==> src/rtl/uart_periph.sv <==
// uart_periph: APB slave UART peripheral with a TX FIFO, an 8N1 serialiser,
// an 8N1 deserialiser with a one-byte holding register, and status flags.
// Register map on PADDR[3:2]: 0 USR, 1 UWD, 2 URD, 3 UCR.
// Optional build macro UART_LOOPBACK_EN adds the UCR LOOP bit, which routes
// the internal serialiser output into the receiver and holds the tx pin high.
module uart_periph #(
    parameter int CLKS_PER_BIT = 868,
    parameter int TX_DEPTH     = 4
) (
    input  logic        PCLK,
    input  logic        PRESET,
    input  logic [3:0]  PADDR,
    input  logic        PWRITE,
    input  logic        PENABLE,
    input  logic        PSEL,
    input  logic [31:0] PWDATA,
    output logic [31:0] PRDATA,
    output logic        PREADY,
    input  logic        rx,
    output logic        tx
);

    localparam int CNT_W  = $clog2(CLKS_PER_BIT);
    localparam int PTR_W  = $clog2(TX_DEPTH);
    localparam int FCNT_W = PTR_W + 1;

    localparam logic [CNT_W-1:0]  BIT_LAST  = CNT_W'(CLKS_PER_BIT - 1);
    localparam logic [CNT_W-1:0]  HALF_LAST = CNT_W'(CLKS_PER_BIT / 2 - 1);
    localparam logic [FCNT_W-1:0] FIFO_FULL = FCNT_W'(TX_DEPTH);

    localparam logic [1:0] ADDR_USR = 2'd0;
    localparam logic [1:0] ADDR_UWD = 2'd1;
    localparam logic [1:0] ADDR_URD = 2'd2;
    localparam logic [1:0] ADDR_UCR = 2'd3;

    typedef enum logic [1:0] {
        ST_IDLE  = 2'd0,
        ST_START = 2'd1,
        ST_DATA  = 2'd2,
        ST_STOP  = 2'd3
    } uart_state_e;

    // APB side
    logic        acc_s;
    logic        wr_s;
    logic        rd_s;
    logic [1:0]  addr_s;
    logic        usr_rd_s;
    logic        urd_rd_s;
    logic [31:0] rd_data_s;
    logic        pready_q, pready_d;
    logic [31:0] prdata_q, prdata_d;

    // status flags
    logic rx_valid_q, rx_valid_d;
    logic overrun_q,  overrun_d;
    logic ferr_q,     ferr_d;

    // TX FIFO
    logic [7:0]        mem_q [TX_DEPTH];
    logic [PTR_W-1:0]  wr_ptr_q, wr_ptr_d;
    logic [PTR_W-1:0]  rd_ptr_q, rd_ptr_d;
    logic [FCNT_W-1:0] count_q, count_d;
    logic              push_s;
    logic              pop_s;
    logic              tx_full_s;
    logic              fifo_empty_s;
    logic              tx_empty_s;

    // TX serialiser
    uart_state_e      tx_state_q, tx_state_d;
    logic [CNT_W-1:0] tx_cnt_q, tx_cnt_d;
    logic [2:0]       tx_bit_q, tx_bit_d;
    logic [7:0]       tx_shift_q, tx_shift_d;
    logic             tx_ser_q, tx_ser_d;

    // RX deserialiser
    logic             rx_meta_q;
    logic             rx_sync_q;
    logic             rx_in_s;
    uart_state_e      rx_state_q, rx_state_d;
    logic [CNT_W-1:0] rx_cnt_q, rx_cnt_d;
    logic [2:0]       rx_bit_q, rx_bit_d;
    logic [7:0]       rx_shift_q, rx_shift_d;
    logic [7:0]       rx_data_q, rx_data_d;
    logic             rx_load_s;
    logic             rx_ferr_s;

    // address and write-data bits that no register decodes
    logic unused_s;
    assign unused_s = ^{PADDR[1:0], PWDATA[31:8]};

    // An access is taken once, in the first PENABLE cycle; PREADY answers next cycle.
    assign acc_s    = PSEL & PENABLE & ~pready_q;
    assign wr_s     = acc_s & PWRITE;
    assign rd_s     = acc_s & ~PWRITE;
    assign addr_s   = PADDR[3:2];
    assign usr_rd_s = rd_s && (addr_s == ADDR_USR);
    assign urd_rd_s = rd_s && (addr_s == ADDR_URD);

    assign tx_full_s    = (count_q == FIFO_FULL);
    assign fifo_empty_s = (count_q == FCNT_W'(0));
    assign tx_empty_s   = fifo_empty_s && (tx_state_q == ST_IDLE);
    // a full FIFO still accepts a push when the serialiser pops in the same cycle
    assign push_s       = wr_s && (addr_s == ADDR_UWD) && (!tx_full_s || pop_s);

    assign PRDATA = prdata_q;
    assign PREADY = pready_q;

`ifdef UART_LOOPBACK_EN
    logic loop_q, loop_d;
    logic tx_pin_q, tx_pin_d;

    assign rx_in_s = loop_q ? tx_ser_q : rx_sync_q;
    assign tx      = tx_pin_q;

    // LOOP control bit and the pin driver that parks tx high while looping
    always_comb begin
        loop_d   = loop_q;
        tx_pin_d = 1'b1;
        if (wr_s && (addr_s == ADDR_UCR)) begin
            loop_d = PWDATA[0];
        end else begin
            loop_d = loop_q;
        end
        if (loop_d) begin
            tx_pin_d = 1'b1;
        end else begin
            tx_pin_d = tx_ser_d;
        end
    end

    // loopback state registers
    always_ff @(posedge PCLK) begin
        if (PRESET) begin
            loop_q   <= 1'b0;
            tx_pin_q <= 1'b1;
        end else begin
            loop_q   <= loop_d;
            tx_pin_q <= tx_pin_d;
        end
    end
`else
    assign rx_in_s = rx_sync_q;
    assign tx      = tx_ser_q;
`endif

    // read-data multiplexer for the addressed register
    always_comb begin
        rd_data_s = 32'h0000_0000;
        case (addr_s)
            ADDR_USR: rd_data_s = {27'h0, ferr_q, overrun_q, rx_valid_q, tx_empty_s, tx_full_s};
            ADDR_UWD: rd_data_s = 32'h0000_0000;
            ADDR_URD: rd_data_s = {24'h0, rx_data_q};
`ifdef UART_LOOPBACK_EN
            ADDR_UCR: rd_data_s = {31'h0, loop_q};
`else
            ADDR_UCR: rd_data_s = 32'h0000_0000;
`endif
            default:  rd_data_s = 32'h0000_0000;
        endcase
    end

    // APB response and status-flag next state, including read side effects
    always_comb begin
        pready_d   = acc_s;
        prdata_d   = prdata_q;
        rx_valid_d = rx_valid_q;
        overrun_d  = overrun_q;
        ferr_d     = ferr_q;

        if (acc_s) begin
            prdata_d = rd_s ? rd_data_s : 32'h0000_0000;
        end else begin
            prdata_d = prdata_q;
        end

        // a new byte beats a concurrent URD read
        if (rx_load_s) begin
            rx_valid_d = 1'b1;
        end else if (urd_rd_s) begin
            rx_valid_d = 1'b0;
        end else begin
            rx_valid_d = rx_valid_q;
        end

        // the byte being replaced counts as lost only if nobody reads it this cycle
        if (rx_load_s && rx_valid_q && !urd_rd_s) begin
            overrun_d = 1'b1;
        end else if (usr_rd_s) begin
            overrun_d = 1'b0;
        end else begin
            overrun_d = overrun_q;
        end

        if (rx_ferr_s) begin
            ferr_d = 1'b1;
        end else if (usr_rd_s) begin
            ferr_d = 1'b0;
        end else begin
            ferr_d = ferr_q;
        end
    end

    // APB response and status registers
    always_ff @(posedge PCLK) begin
        if (PRESET) begin
            pready_q   <= 1'b0;
            prdata_q   <= 32'h0000_0000;
            rx_valid_q <= 1'b0;
            overrun_q  <= 1'b0;
            ferr_q     <= 1'b0;
        end else begin
            pready_q   <= pready_d;
            prdata_q   <= prdata_d;
            rx_valid_q <= rx_valid_d;
            overrun_q  <= overrun_d;
            ferr_q     <= ferr_d;
        end
    end

    // FIFO pointer and occupancy next state; pointers wrap at the power-of-two depth
    always_comb begin
        wr_ptr_d = wr_ptr_q;
        rd_ptr_d = rd_ptr_q;
        count_d  = count_q;
        if (push_s) begin
            wr_ptr_d = wr_ptr_q + PTR_W'(1);
        end else begin
            wr_ptr_d = wr_ptr_q;
        end
        if (pop_s) begin
            rd_ptr_d = rd_ptr_q + PTR_W'(1);
        end else begin
            rd_ptr_d = rd_ptr_q;
        end
        case ({push_s, pop_s})
            2'b10:   count_d = count_q + FCNT_W'(1);
            2'b01:   count_d = count_q - FCNT_W'(1);
            default: count_d = count_q;
        endcase
    end

    // FIFO storage and pointers
    always_ff @(posedge PCLK) begin
        if (PRESET) begin
            wr_ptr_q <= '0;
            rd_ptr_q <= '0;
            count_q  <= '0;
            for (int i = 0; i < TX_DEPTH; i++) begin
                mem_q[i] <= 8'h00;
            end
        end else begin
            wr_ptr_q <= wr_ptr_d;
            rd_ptr_q <= rd_ptr_d;
            count_q  <= count_d;
            if (push_s) begin
                mem_q[wr_ptr_q] <= PWDATA[7:0];
            end
        end
    end

    // TX frame sequencing: pop a byte, then start, 8 data bits LSB first, stop
    always_comb begin
        tx_state_d = tx_state_q;
        tx_cnt_d   = tx_cnt_q;
        tx_bit_d   = tx_bit_q;
        tx_shift_d = tx_shift_q;
        pop_s      = 1'b0;
        tx_ser_d   = 1'b1;
        case (tx_state_q)
            ST_IDLE: begin
                if (!fifo_empty_s) begin
                    pop_s      = 1'b1;
                    tx_shift_d = mem_q[rd_ptr_q];
                    tx_cnt_d   = '0;
                    tx_state_d = ST_START;
                end else begin
                    tx_state_d = ST_IDLE;
                end
            end
            ST_START: begin
                if (tx_cnt_q == BIT_LAST) begin
                    tx_cnt_d   = '0;
                    tx_bit_d   = 3'd0;
                    tx_state_d = ST_DATA;
                end else begin
                    tx_cnt_d = tx_cnt_q + CNT_W'(1);
                end
            end
            ST_DATA: begin
                if (tx_cnt_q == BIT_LAST) begin
                    tx_cnt_d   = '0;
                    tx_shift_d = {1'b0, tx_shift_q[7:1]};
                    if (tx_bit_q == 3'd7) begin
                        tx_state_d = ST_STOP;
                    end else begin
                        tx_bit_d = tx_bit_q + 3'd1;
                    end
                end else begin
                    tx_cnt_d = tx_cnt_q + CNT_W'(1);
                end
            end
            ST_STOP: begin
                if (tx_cnt_q == BIT_LAST) begin
                    tx_cnt_d   = '0;
                    tx_state_d = ST_IDLE;
                end else begin
                    tx_cnt_d = tx_cnt_q + CNT_W'(1);
                end
            end
            default: begin
                tx_cnt_d   = '0;
                tx_state_d = ST_IDLE;
            end
        endcase
        // line level follows the state being entered so the pin is registered
        case (tx_state_d)
            ST_START: tx_ser_d = 1'b0;
            ST_DATA:  tx_ser_d = tx_shift_d[0];
            default:  tx_ser_d = 1'b1;
        endcase
    end

    // TX serialiser registers
    always_ff @(posedge PCLK) begin
        if (PRESET) begin
            tx_state_q <= ST_IDLE;
            tx_cnt_q   <= '0;
            tx_bit_q   <= 3'd0;
            tx_shift_q <= 8'h00;
            tx_ser_q   <= 1'b1;
        end else begin
            tx_state_q <= tx_state_d;
            tx_cnt_q   <= tx_cnt_d;
            tx_bit_q   <= tx_bit_d;
            tx_shift_q <= tx_shift_d;
            tx_ser_q   <= tx_ser_d;
        end
    end

    // two-flop synchroniser for the asynchronous rx pin
    always_ff @(posedge PCLK) begin
        if (PRESET) begin
            rx_meta_q <= 1'b1;
            rx_sync_q <= 1'b1;
        end else begin
            rx_meta_q <= rx;
            rx_sync_q <= rx_meta_q;
        end
    end

    // RX frame sequencing: qualify start at half bit, then sample mid-bit
    always_comb begin
        rx_state_d = rx_state_q;
        rx_cnt_d   = rx_cnt_q;
        rx_bit_d   = rx_bit_q;
        rx_shift_d = rx_shift_q;
        rx_data_d  = rx_data_q;
        rx_load_s  = 1'b0;
        rx_ferr_s  = 1'b0;
        case (rx_state_q)
            ST_IDLE: begin
                if (!rx_in_s) begin
                    rx_cnt_d   = '0;
                    rx_state_d = ST_START;
                end else begin
                    rx_state_d = ST_IDLE;
                end
            end
            ST_START: begin
                if (rx_cnt_q == HALF_LAST) begin
                    rx_cnt_d = '0;
                    rx_bit_d = 3'd0;
                    // line back high at mid start bit: treat as a glitch
                    if (rx_in_s) begin
                        rx_state_d = ST_IDLE;
                    end else begin
                        rx_state_d = ST_DATA;
                    end
                end else begin
                    rx_cnt_d = rx_cnt_q + CNT_W'(1);
                end
            end
            ST_DATA: begin
                if (rx_cnt_q == BIT_LAST) begin
                    rx_cnt_d   = '0;
                    rx_shift_d = {rx_in_s, rx_shift_q[7:1]};
                    if (rx_bit_q == 3'd7) begin
                        rx_state_d = ST_STOP;
                    end else begin
                        rx_bit_d = rx_bit_q + 3'd1;
                    end
                end else begin
                    rx_cnt_d = rx_cnt_q + CNT_W'(1);
                end
            end
            ST_STOP: begin
                if (rx_cnt_q == BIT_LAST) begin
                    rx_cnt_d   = '0;
                    rx_state_d = ST_IDLE;
                    if (rx_in_s) begin
                        rx_load_s = 1'b1;
                        rx_data_d = rx_shift_q;
                    end else begin
                        rx_ferr_s = 1'b1;
                    end
                end else begin
                    rx_cnt_d = rx_cnt_q + CNT_W'(1);
                end
            end
            default: begin
                rx_cnt_d   = '0;
                rx_state_d = ST_IDLE;
            end
        endcase
    end

    // RX deserialiser registers and receive holding register
    always_ff @(posedge PCLK) begin
        if (PRESET) begin
            rx_state_q <= ST_IDLE;
            rx_cnt_q   <= '0;
            rx_bit_q   <= 3'd0;
            rx_shift_q <= 8'h00;
            rx_data_q  <= 8'h00;
        end else begin
            rx_state_q <= rx_state_d;
            rx_cnt_q   <= rx_cnt_d;
            rx_bit_q   <= rx_bit_d;
            rx_shift_q <= rx_shift_d;
            rx_data_q  <= rx_data_d;
        end
    end

endmodule

==> config.mk <==
export PLATFORM = asap7
export DESIGN_NAME = uart_periph
export DESIGN_NICKNAME = d
export VERILOG_FILES = /design/src/rtl/uart_periph.sv
export SDC_FILE = /design/constraint.sdc
export NUM_CORES = 1
export LEC_CHECK = 0
export BUFFER_PORTS_ARGS = -buffer_cell BUFx2_ASAP7_75t_R
export CAP_MARGIN = 25
export CORE_MARGIN = 1.5
export CORE_UTILIZATION = 30
export CORNER = BC
export CTS_CLUSTER_SIZE = 30
export DETAILED_ROUTE_END_ITERATION = 6
export GPL_ROUTABILITY_DRIVEN = 0
export HOLD_SLACK_MARGIN = 6.0
export SKIP_CTS_REPAIR_TIMING = 1
export SYNTH_ARGS = -nofsm -noshare
export SYNTH_HDL_FRONTEND = slang
export SYNTH_SLANG_ARGS = --single-unit
==> constraint.sdc <==
# times in ps, capacitances in fF
create_clock -name PCLK -period 265 [get_ports PCLK]
set_input_delay 39.75 -clock PCLK [delete_from_list [all_inputs] [get_ports PCLK]]
set_output_delay 39.75 -clock PCLK [all_outputs]
set_load 1 [all_outputs]
==> summary.txt <==
Clock tree
  – CTS Buf Count: 9
  – Reg clk slew, reported paths: 25 ps
  – CTS Root Cell: BUFx4
  – # H-tree levels: 3
  – CTS tree: built
  – Clk Latency, worst-skew pair: 52 ps
  – CTS Buffer Depth: 2
  – Total clock sinks: between 100 and 150

Pwr
  – Switching Share: 0.281
  – Pint: 827 uW
  – Net Sw Power: around 320 uW
  – Clk pwr share: 0.320
  – Comb pwr share: 0.117
  – Leak Pwr: 52.6 nW
  – Total power: approximately 1.2 mW
  – Sequential power share: 0.563
  – Max VDD drop: 4.83 mV
  – Pwr per Cell Area: 13300 nW/um2

Die
  – Die area: 376 um2
  – Initial Util: 0.304
  – I/O pin count: 76
  – Core area: 265 um2
  – Die W: 19.4 um
  – Cell Rows: 60
  – Die height: 19.4 um

Hold path
  – Hold Crit Class: primary input to flop
  – Min-delay src: rx
  – WHS Path Cells: 3
  – WHS Endpoint: rx_meta_q$_SDFF_PP1_

Worst setup path
  – Buffers plus inverters on the worst setup path: 1
  – Crit-path slowest cell: DFFHQNx1
  – Worst reg2reg path depth: 6
  – Crit. Startpoint: rx_cnt_q[1]$_SDFFE_PP0P_
  – Largest fanout on the critical path: 18
  – Crit path max-delay family: simple AND/OR/NAND/NOR gates
  – Crit-path cells: OR2x2, OR5x1, OR5x1, BUFx3, OR3x1, AOI21x1
  – Slack of the worst reg-to-reg path: around 28 ps
  – CP arrival: around 280 ps
  – Worst r2r dst: overrun_q$_SDFFE_PP0P_
  – CP Launch Type: flop
  – CP required: 304 ps
  – CP Capture Type: flop
  – Max incr delay on CP: around 50 ps
  – Cell mode on critical path: OR5x1
  – CP Class: flop to flop
  – Worst reg2reg startpoint: rx_cnt_q[1]$_SDFFE_PP0P_

Finish
  – Nets@finish: 689
  – Area Growth Syn to Fin: 7.52%
  – Share of cells above drive strength 1: 0.293
  – Ant diodes: 0
  – Utilization after layout: 0.327
  – Post-route cell area: 86.7 um2
  – # fillers: between 1k and 1.5k
  – Cell Count, Final, Fillers Out: ~770

Placed design
  – Pre-CTS WS: 35.2 ps
  – Dpl cells: 747
  – Placed cell area: 83.9 um2
  – IO Port Bufs: 25
  – Placed wire-length estimate: ~990 um

Logic synthesis
  – Async set-or-reset flop fraction in the synthesized netlist: 0
  – Largest family of logic cells by synthesized area: simple AND/OR/NAND/NOR gates
  – Simple-Gate Fraction of Synth Area: 0.248
  – Seq cells post-synth: 110
  – Synthesized area per cell: approximately 0.13 um2
  – Synth Instances: 622
  – Synth cell types: 39
  – Yosys warning total: 1
  – Post-synthesis adder-cell area fraction: 0
  – Main flop type after synthesis: DFFHQNx1
  – Area fraction in compound gates after synthesis: 0.242
  – Cell Area, Synth: 80.7 um2
  – XOR/XNOR share of the synthesized area: 0.0159
  – Sequential share of the synthesized area: 0.398

Global routing
  – M4 Use GR: 0.0126
  – Largest net degree at the start of global routing: 40
  – Number of global-route vias before repair: 4768
  – Total grt overflow: 0
  – GRT busiest layer: M2
  – First-pass GRT wire length: 2.29 mm
  – M3 usage: 0.0858
  – Global routing usage on M2: 0.105
  – GRT Util Overall: 0.0450

Timing
  – Max Fclk: 4.21 GHz
  – Hold Vio Cnt, Final: 0
  – Setup TNS Final: 0 ps
  – PnR worst setup slack: 27.7 ps
  – Slew @ Worst Pin: 83.0 ps
  – Period utilisation layout: 0.895
  – Slew Viols, Final: 0
  – # setup viols final: 0
  – Period minus WS final: 237 ps
  – Unrepaired setup endpoints after global routing: false
  – Worst hold slack: between 10 and 15 ps
  – Worst rel slew slack: 0.741
  – Skew final: roughly 4.7 ps

Route
  – WL final: about 1.4 mm
  – Vias: 5333
  – DRC Markers: 0
  – Antenna viol nets, final: 0
  – Vias per cell: between 6 and 7
  – Routed wl M4: around 66 um
  – Detailed-route wire length per cell: 1.84 um
  – M3 Routed Length: 684 um
  – Detailed Route Iter0 Violations: 114
  – M2 wire length: 618 um
  – DRT Pass-1 Iters: 4

Outcome
  – Outcome: completed

Flow run
  – Max Cap Viol: 0
area by class of cell:
class / count / area [um2] / area share
multi-input combinational: 381 / 40.9 / 0.471
timing repair buffer: 49 / 3.91 / 0.0451
tie: 24 / 1.05 / 0.0121
inverter: 72 / 3.15 / 0.0363
sequential: 110 / 32.1 / 0.370
tap: 120 / 3.50 / 0.0403
clock buffer: 11 / 1.22 / 0.0141
clock inverter: 5 / 0.962 / 0.0111
sequential cells by signal, summed over array words and instances (netlist names), 8 cells and up, named ones only:
signal	cells
tx_cnt_q	10
rx_data_q	8
rx_shift_q	8
tx_shift_q	8
mem_q	32
rx_cnt_q	10
PRDATA	8
worst max path at each step:
stage,slack (ps),cells after the start,end
2_1_floorplan,34,7,rx_data_q[7]$_SDFFE_PP0P_
3_5_place_dp,35,6,overrun_q$_SDFFE_PP0P_
4_1_cts,29,6,overrun_q$_SDFFE_PP0P_
5_1_grt,19,6,overrun_q$_SDFFE_PP0P_
6_report,28,6,overrun_q$_SDFFE_PP0P_
3_3_place_gp,36,6,overrun_q$_SDFFE_PP0P_
power by group through the flow:
stage                     clock [mW]  sequential (mW)  combinational (mW)
after floorplan                    0            0.670               0.118
after global placement             0            0.674               0.131
after detailed placement           0            0.674               0.132
after CTS                      0.373            0.648               0.132
after global routing           0.390            0.649               0.142
final                          0.368            0.648               0.134
metal layers:
| metal | vias to the layer above | part of all wire |
|---|---|---|
| M1 | 2159 | - |
| M2 | 2946 | 0.43 |
| M3 | 179 | 0.48 |
| M4 | 49 | 0.046 |
| M5 | 0 | 0.037 |
| M6 | 0 | 0 |
| M7 | - | 0 |
synth_stat cells (2+ instances only):
cell	count	share of area
AO21x2	2	0.0025
OR5x1	8	0.012
OAI22x1	4	0.0072
XNOR2x2	5	0.0099
BUFx3	3	0.0033
AND4x1	7	0.0089
AO32x1	6	0.0087
AND3x1	19	0.021
AO22x1	16	0.026
XOR2x2	3	0.0060
OAI21x1	14	0.020
OA21x2	17	0.022
AND2x2	26	0.028
AO211x2	3	0.0087
OA22x2	5	0.0090
DFFHQNx1	110	0.40
NAND3x1	2	0.0040
INVx1	72	0.039
OR4x1	13	0.016
AOI21x1	23	0.033
OR3x1	30	0.033
OA31x2	3	0.0081
BUFx2	51	0.046
OR3x2	2	0.0025
AO31x2	2	0.0058
AND5x1	3	0.0043
OA211x2	45	0.065
BUFx6f	3	0.0054
OR2x2	11	0.012
AO21x1	19	0.021
NOR3x1	8	0.016
NOR2x1	16	0.017
NAND2x1	65	0.070
cell families after synthesis:
| family | count (synthesis) |
|---|---|
| AOI/OAI and AO/OA | 162 |
| xor gates and xnor gates | 8 |
| buffers and inverters | 130 |
| DFF | 110 |
| other | 1 |
| and+or+nand+nor | 211 |
worst reg2reg max path, stage by stage, from the launching register on:
cell and delay, ps:
DFFHQNx1 51, OR2x2 25, OR5x1 47, OR5x1 36
BUFx3 27, OR3x1 29, AOI21x1 9
layout by cell type (no fill, tap or decap), types with 6 or more instances in the layout:
cell | netlist | layout
DFFHQNx1 | 110 | 110
INVx1 | 72 | 72
NAND2x1 | 65 | 65
OA211x2 | 45 | 45
BUFx2 | 51 | 35
OR3x1 | 30 | 30
AND2x2 | 26 | 26
TIELOx1 | 1 | 24
AOI21x1 | 23 | 23
AND3x1 | 19 | 19
AO21x1 | 19 | 19
OA21x2 | 17 | 17
NOR2x1 | 16 | 16
AO22x1 | 16 | 16
OAI21x1 | 14 | 14
OR4x1 | 13 | 13
BUFx3 | 3 | 13
OR2x2 | 11 | 11
BUFx4 | 0 | 9
OR5x1 | 8 | 8
NOR3x1 | 8 | 8
AND4x1 | 7 | 7
AO32x1 | 6 | 6
Note: power is estimated with default switching activity, not from simulation.
